## src/rtl/mac_dot_seq.sv

```systemverilog
// Streaming dot-product sequencer wrapped around an external combinational mac_unit.
// Define DOT_BEAT_CNT_EN to add the saturating beat counter and the r_count port.
module mac_dot_seq #(
  parameter int unsigned DW = 16,
  parameter int unsigned CW = 8
) (
  input  logic          clk,
  input  logic          rst,
  input  logic          cfg_mode,
  input  logic          s_valid,
  output logic          s_ready,
  input  logic [DW-1:0] s_a,
  input  logic [DW-1:0] s_b,
  input  logic          s_last,
  output logic [DW-1:0] mac_a,
  output logic [DW-1:0] mac_b,
  output logic [DW-1:0] mac_c,
  output logic          mac_mode,
  input  logic [DW-1:0] mac_out,
  output logic          r_valid,
  input  logic          r_ready,
`ifdef DOT_BEAT_CNT_EN
  output logic [CW-1:0] r_count,
`endif
  output logic [DW-1:0] r_data
);

  typedef enum logic [1:0] {StRun, StDrain, StResult} state_e;

  state_e        state_q, state_d;
  logic [DW-1:0] acc_q, acc_d;
  logic [DW-1:0] op_a_q, op_a_d;
  logic [DW-1:0] op_b_q, op_b_d;
  logic          op_valid_q, op_valid_d;
  logic          mode_q, mode_d;
  logic          first_q, first_d;
  logic          accept;

  assign s_ready  = (state_q == StRun) & ~rst;
  assign accept   = s_valid & s_ready;
  assign r_valid  = (state_q == StResult);
  assign r_data   = acc_q;
  assign mac_a    = op_a_q;
  assign mac_b    = op_b_q;
  assign mac_c    = acc_q;
  assign mac_mode = mode_q;

  always_comb begin
    state_d    = state_q;
    acc_d      = acc_q;
    op_a_d     = op_a_q;
    op_b_d     = op_b_q;
    op_valid_d = 1'b0;
    mode_d     = mode_q;
    first_d    = first_q;

    // Stage 1: register the operand pair; mode is latched only on a vector's first beat.
    if (accept) begin
      op_a_d     = s_a;
      op_b_d     = s_b;
      op_valid_d = 1'b1;
      if (first_q) begin
        mode_d  = cfg_mode;
        first_d = 1'b0;
      end
    end

    // Stage 2: retire the previous beat into the accumulator.
    if (op_valid_q) acc_d = mac_out;

    unique case (state_q)
      StRun: begin
        if (accept && s_last) state_d = StDrain;
      end
      StDrain: begin
        state_d = StResult;
      end
      StResult: begin
        if (r_ready) begin
          state_d = StRun;
          acc_d   = '0;
          first_d = 1'b1;
        end
      end
      default: state_d = StRun;
    endcase
  end

  always_ff @(posedge clk or posedge rst) begin
    if (rst) begin
      state_q    <= StRun;
      acc_q      <= '0;
      op_a_q     <= '0;
      op_b_q     <= '0;
      op_valid_q <= 1'b0;
      mode_q     <= 1'b0;
      first_q    <= 1'b1;
    end else begin
      state_q    <= state_d;
      acc_q      <= acc_d;
      op_a_q     <= op_a_d;
      op_b_q     <= op_b_d;
      op_valid_q <= op_valid_d;
      mode_q     <= mode_d;
      first_q    <= first_d;
    end
  end

`ifdef DOT_BEAT_CNT_EN
  logic [CW-1:0] cnt_q, cnt_d;

  always_comb begin
    cnt_d = cnt_q;
    if (op_valid_q && (cnt_q != {CW{1'b1}})) cnt_d = cnt_q + 1'b1;
    if ((state_q == StResult) && r_ready) cnt_d = '0;
  end

  always_ff @(posedge clk or posedge rst) begin
    if (rst) cnt_q <= '0;
    else     cnt_q <= cnt_d;
  end

  assign r_count = r_valid ? cnt_q : '0;
`endif

endmodule

```

## config.mk

```make
export PLATFORM = ihp-sg13g2
export DESIGN_NAME = mac_dot_seq
export DESIGN_NICKNAME = d
export VERILOG_FILES = /design/src/rtl/mac_dot_seq.sv
export SDC_FILE = /design/constraint.sdc
export NUM_CORES = 1
export LEC_CHECK = 0
export BUFFER_PORTS_ARGS = -buffer_cell sg13g2_buf_4
export CORE_ASPECT_RATIO = 1.1
export CORE_UTILIZATION = 42
export CTS_CLUSTER_SIZE = 8
export DETAILED_ROUTE_END_ITERATION = 10
export GPL_TIMING_DRIVEN = 0
export HOLD_SLACK_MARGIN = 0.15
export PLACE_DENSITY_LB_ADDON = 0.25
export SYNTH_ARGS = -nofsm -noshare
export SYNTH_HDL_FRONTEND = slang
export SYNTH_SLANG_ARGS = --single-unit
```

## constraint.sdc

```tcl
create_clock -name clk -period 1.25 [get_ports clk]
set_input_delay 0.0625 -clock clk [delete_from_list [all_inputs] [get_ports clk]]
set_output_delay 0.0625 -clock clk [all_outputs]
set_load 0.02 [all_outputs]
```

# --- After elaboration in Yosys (flattened, before gate mapping) ---
# Cells that the tools add are included.
totals:
  ff_bits: 53
op_classes:
  n_eq_ne: 4
  mux: 10
  n_bitwise: 3
  n_reduce_logical: 4
ops:
  columns: ["cell", "n"]
  rows:
  - ["16-bit 2-to-1 mux", 3]
  - ["2-bit one-hot mux with 3 select lines", 1]
  - ["1-bit 2-to-1 mux", 4]
  - ["2-bit 2-to-1 mux", 2]
  - ["2-bit by 1-bit inequality test with 1-bit output (second input constant)", 2]
  - ["2-bit AND reduction", 2]
  - ["1-bit AND", 2]
  - ["2-bit by 1-bit == test with 1-bit output (second input constant)", 1]
  - ["2-bit == test (second input constant)", 1]
  - ["2-bit zero test", 1]
  - ["1-bit logical AND", 1]
  - ["1-bit NOT", 1]

# --- Longest topological paths before layout ---
logic_depth:
  ltp_word: 6
  depth_mapped: 5
  depth_no_buf: 3

# --- Worst setup path before layout ---
# Ideal clock, no wire load.
synth_path:
  path_kind: "register -> register"
  from: "reg state_q[1]"
  to: "reg op_a_q[10], in the netlist mac_a[10]"
  setup_time_ns: 0.122
  arrival_time_ns: 0.854
  required_time_ns: 1.128
  path_slack_ns: 0.274
  stages_incl_launch_ff: 6
  period_less_slack_ns: 0.976
  cell_sequence: "dfrbpq_1 > nor3_2 > and2_1 > buf_8 > buf_16 > mux2_1"
synth_via:
  elab_chain_cells: 3
synth_lines:
  columns: ["element", "line_no", "source"]
  rows:
  - ["start: declaration", "30", "state_e state_q, state_d;"]
  - ["start signal: assignment", "91", "state_q <= StRun;"]
  - ["start signal: assignment", "99", "state_q <= state_d;"]
  - ["2-bit zero test", "39", "assign s_ready = (state_q == StRun) & ~rst;"]
  - ["1-bit AND", "39", null]
  - ["net s_ready", "11", "output logic s_ready,"]
  - ["1-bit AND", "40", "assign accept = s_valid & s_ready;"]
  - ["end signal: assignment", "101", "op_a_q <= op_a_d;"]
  - ["end: declaration", "32", "logic [DW-1:0] op_a_q, op_a_d;"]
# The timed path passes the listed nets, and every way through them passes these cells.
# A chain may end at the register's enable or synchronous reset.

# --- Worst setup path in the final report ---
layout_path:
  from: "reg state_q[1]"
  to: "reg mode_q, in the netlist mac_mode"
layout_via:
  elab_chain_cells: 4
layout_lines:
  columns: ["element", "line_no", "source"]
  rows:
  - ["2-bit zero test", "39", null]
  - ["1-bit AND", "39", null]
  - ["1-bit AND", "40", null]
  - ["2-bit AND reduction (no line)", null, null]
  - ["end signal: assignment", "104", "mode_q <= mode_d;"]
  - ["end: declaration", "35", "logic mode_q, mode_d;"]
# Every way passes these cells.

==> impl_results.md <==
* Startpoint types: flop
* Number of remaining DRC errors at 0
* RD Place Congestion at 0.552
* PwrDens at 702 nW/um2
* Fraction of layout cells with a size suffix above 1 at a little under two fifths
* Filler-free cell count of the finished design at 374
* Slowest-stage cell, CP: dlygate4sd3_1
* Cell Rows at 26
* CP Class: flop to flop
* Setup crit end kind: flop
* Yosys warns at 1
* Die Span X at 129 um
* Nets@finish at 427
* CP max stage delay at 0.37 ns
* Total die area at 17,700 um2
* Area grow syn2layout at 71.3%
* Final Hold Viols at 0
* Chip height at 138 um
* CTS Buffer Depth at 2
* Cts bufs inserted at 9
* Post-synthesis cell count at 173
* Maximum clock rate at 0.885 GHz
* Post-Route WL at 10.3 mm
* Yosys cell types at 16
* Slew HR at 90.6%
* Required time worst endpoint at 1.37 ns
* Post-synthesis sequential area ratio at ~64%
* Leak at 216 nW
* Critical-path maximum fanout at 4
* Final Slew Violations at 0
* Crit path DAT at 1.25 ns
* Fin crit share at between 90% and 100%
* H-tree depth at 3
* GR Overflow Total at 0
* Final HPWL DP at 7.45 mm
* Setup Skew at 0.00273 ns
* Critical path cell sequence: nor3_2 -> nand3_1 -> mux2_1 -> dlygate4sd3_1
* Sequential Area at 2600 um2
* N_diodes at 0
* Vias at 1,838
* Max-cap check violation count at 0
* Register bit count reported by yosys at 53
* Outcome: finished, final reports clean
* Sink Count at 53
* Tap cell count at 0
* Cell types occupying the most area after synthesis: dfrbpq_1, mux2_1, a21oi_1
* Top cell type's share of synthesized area at 64.2%
* Final setup violation count at 0
* Clk Latency, worst-skew pair at 0.23 ns
* Syn avg cell area at between 20 and 25 um2
* Hold Crit Class: input port to async pin
* Area of the multi-input gates at 1110 um2
* IR drop worst, VDD at 7.47 mV
* Tot Pwr at 4.86 mW
* Initial antenna violation count at 0
* Placed Instances at 308
* CTS Root Cell: buf_4
* Largest net degree at the start of global routing at 9
* Gr usage total at under 10%
* Antenna-violating nets left at 0
* Synthesized area at slightly above 4000 um2
* Starting Density at approximately 44%
* PortBufs at 120
* Post-synth net total at 227
* CTS clk-pin slew, worst paths at 0.05 ns
* CTS tree: done
* Global-route wire length before repair at about 16 mm
* Fin crit period at 1.13 ns
* Wire per inst at about 27 um
* Pre-antenna DRT Iters at 4
* Dominant cell type by area after synthesis: dfrbpq_1
* Fillers at around 370
* Drt via density at 4.91
* I/O pin cnt at about 120
* Max-fanout violation count at 0
* RSZ-0062 raised after global routing: no
* Least-Margin Pin Slew at about 0.23 ns
* Vias in the first global route at 2,142
* Core Region at 9150 um2
* DR iter-0 viols at 129
==> synthesized netlist by cell type <==
master / number
nor2_1: 17
buf_16: 3
mux2_2: 4
and2_1: 3
nor3_2: 1
buf_1: 20
nor2b_1: 17
nand3_1: 1
dfrbpq_1: 53
inv_1: 3
buf_2: 2
buf_8: 1
nand2b_1: 1
o21ai_1: 1
mux2_1: 29
a21oi_1: 17
==> path summary, 6_finish.rpt <==
check	startpoint	slack, ns	cells after the start	endpoint
setup / recovery	state_q[1]	0.12	4	mac_mode
hold / removal	rst	0.24	3	mac_c[12]
setup reg to reg	state_q[1]	0.12	4	mac_mode
hold reg to reg	state_q[1]	0.31	1	state_q[1]
max in group asynchronous	rst	0.40	5	mac_b[13]
min in group clk	rst	0.25	5	op_valid_q
==> timing repair <==
item | CTS | global route
hold buffers | 54 | 0
endpoints found under the setup margin | 0 | 24
resized for setup | 0 | 3
endpoints found under the hold margin | 52 | 0
setup buffers | 0 | 0
==> layout make-up <==
cell class / instances / share of cell area [%]
Timing Repair Buffer: 189 / 39.5
Sequential cell: 53 / 37.5
Multi-Input combinational cell: 91 / 16.0
Buffer: 26 / 4.66
Clock buffer: 9 / 1.89
Clock inverter: 3 / 0.236
Inverter: 3 / 0.236
==> registers in the layout (all words and copies together) (netlist names) <==
register and count:
mac_mode 1, mac_b 16, mac_c 16, mac_a 16, first_q 1, state_q 2, op_valid_q 1
==> worst max-delay path: cells and delay by family (launching register included) <==
family / cells / cell delay, ns
buffers and inverters: 1 / 0.37
flip-flops: 1 / 0.20
multiplexers: 1 / 0.14
AND/OR/NAND/NOR: 2 / 0.31
==> report_power, final <==
group	total, mW	switching [mW]	internal (mW)
logic	1.41	0.573	0.832
registers	2.84	0.136	2.70
clock network	0.620	0.347	0.273
total	4.86	1.06	3.81
==> routing by layer <==
| layer | wire, um | global-route usage, % | vias to the layer above |
|---|---|---|---|
| Metal5 | 0 | 0 | - |
| Metal2 | 5520 | 21.0 | 826 |
| Metal4 | 79 | 0.0510 | 0 |
| Metal3 | 4660 | 12.6 | 8 |
| Metal1 | - | - | 1004 |
==> logic make-up after synthesis <==
| logic type | Yosys count | share of synthesized area, % |
|---|---|---|
| AO/OA/AOI/OAI | 18 | 4.04 |
| flip-flops | 53 | 64.2 |
| AND/OR/NAND/NOR | 40 | 8.39 |
| buffers and inverters | 29 | 8.39 |
| multiplexers | 33 | 15.0 |
==> placed cells by master, fill, tap and decap left out, drive strengths merged <==
master,count
inv,6
nor2,17
mux2,33
nand3,1
buf,170
dfrbpq,53
o21ai,1
nor2b,17
nand2b,1
dlygate4sd3,54
a21oi,17
nor3,1
and2,3
==> through the flow <==
stage	utilization, %	setup TNS [ns]	worst slack [ns]	area [um2]	hold slack (ns)
floorplan	-	0	0.0517	4040	0.149
global placement	63.2	-17.77	-0.347	5790	0.213
detailed placement	64.4	0	0.0385	5890	0.213
CTS	75.7	0	0.0236	6920	0.239
global route	75.7	0	0.0591	6930	0.233
finish	75.7	0	0.120	6930	0.244
Power figures use the tool's default switching activity.
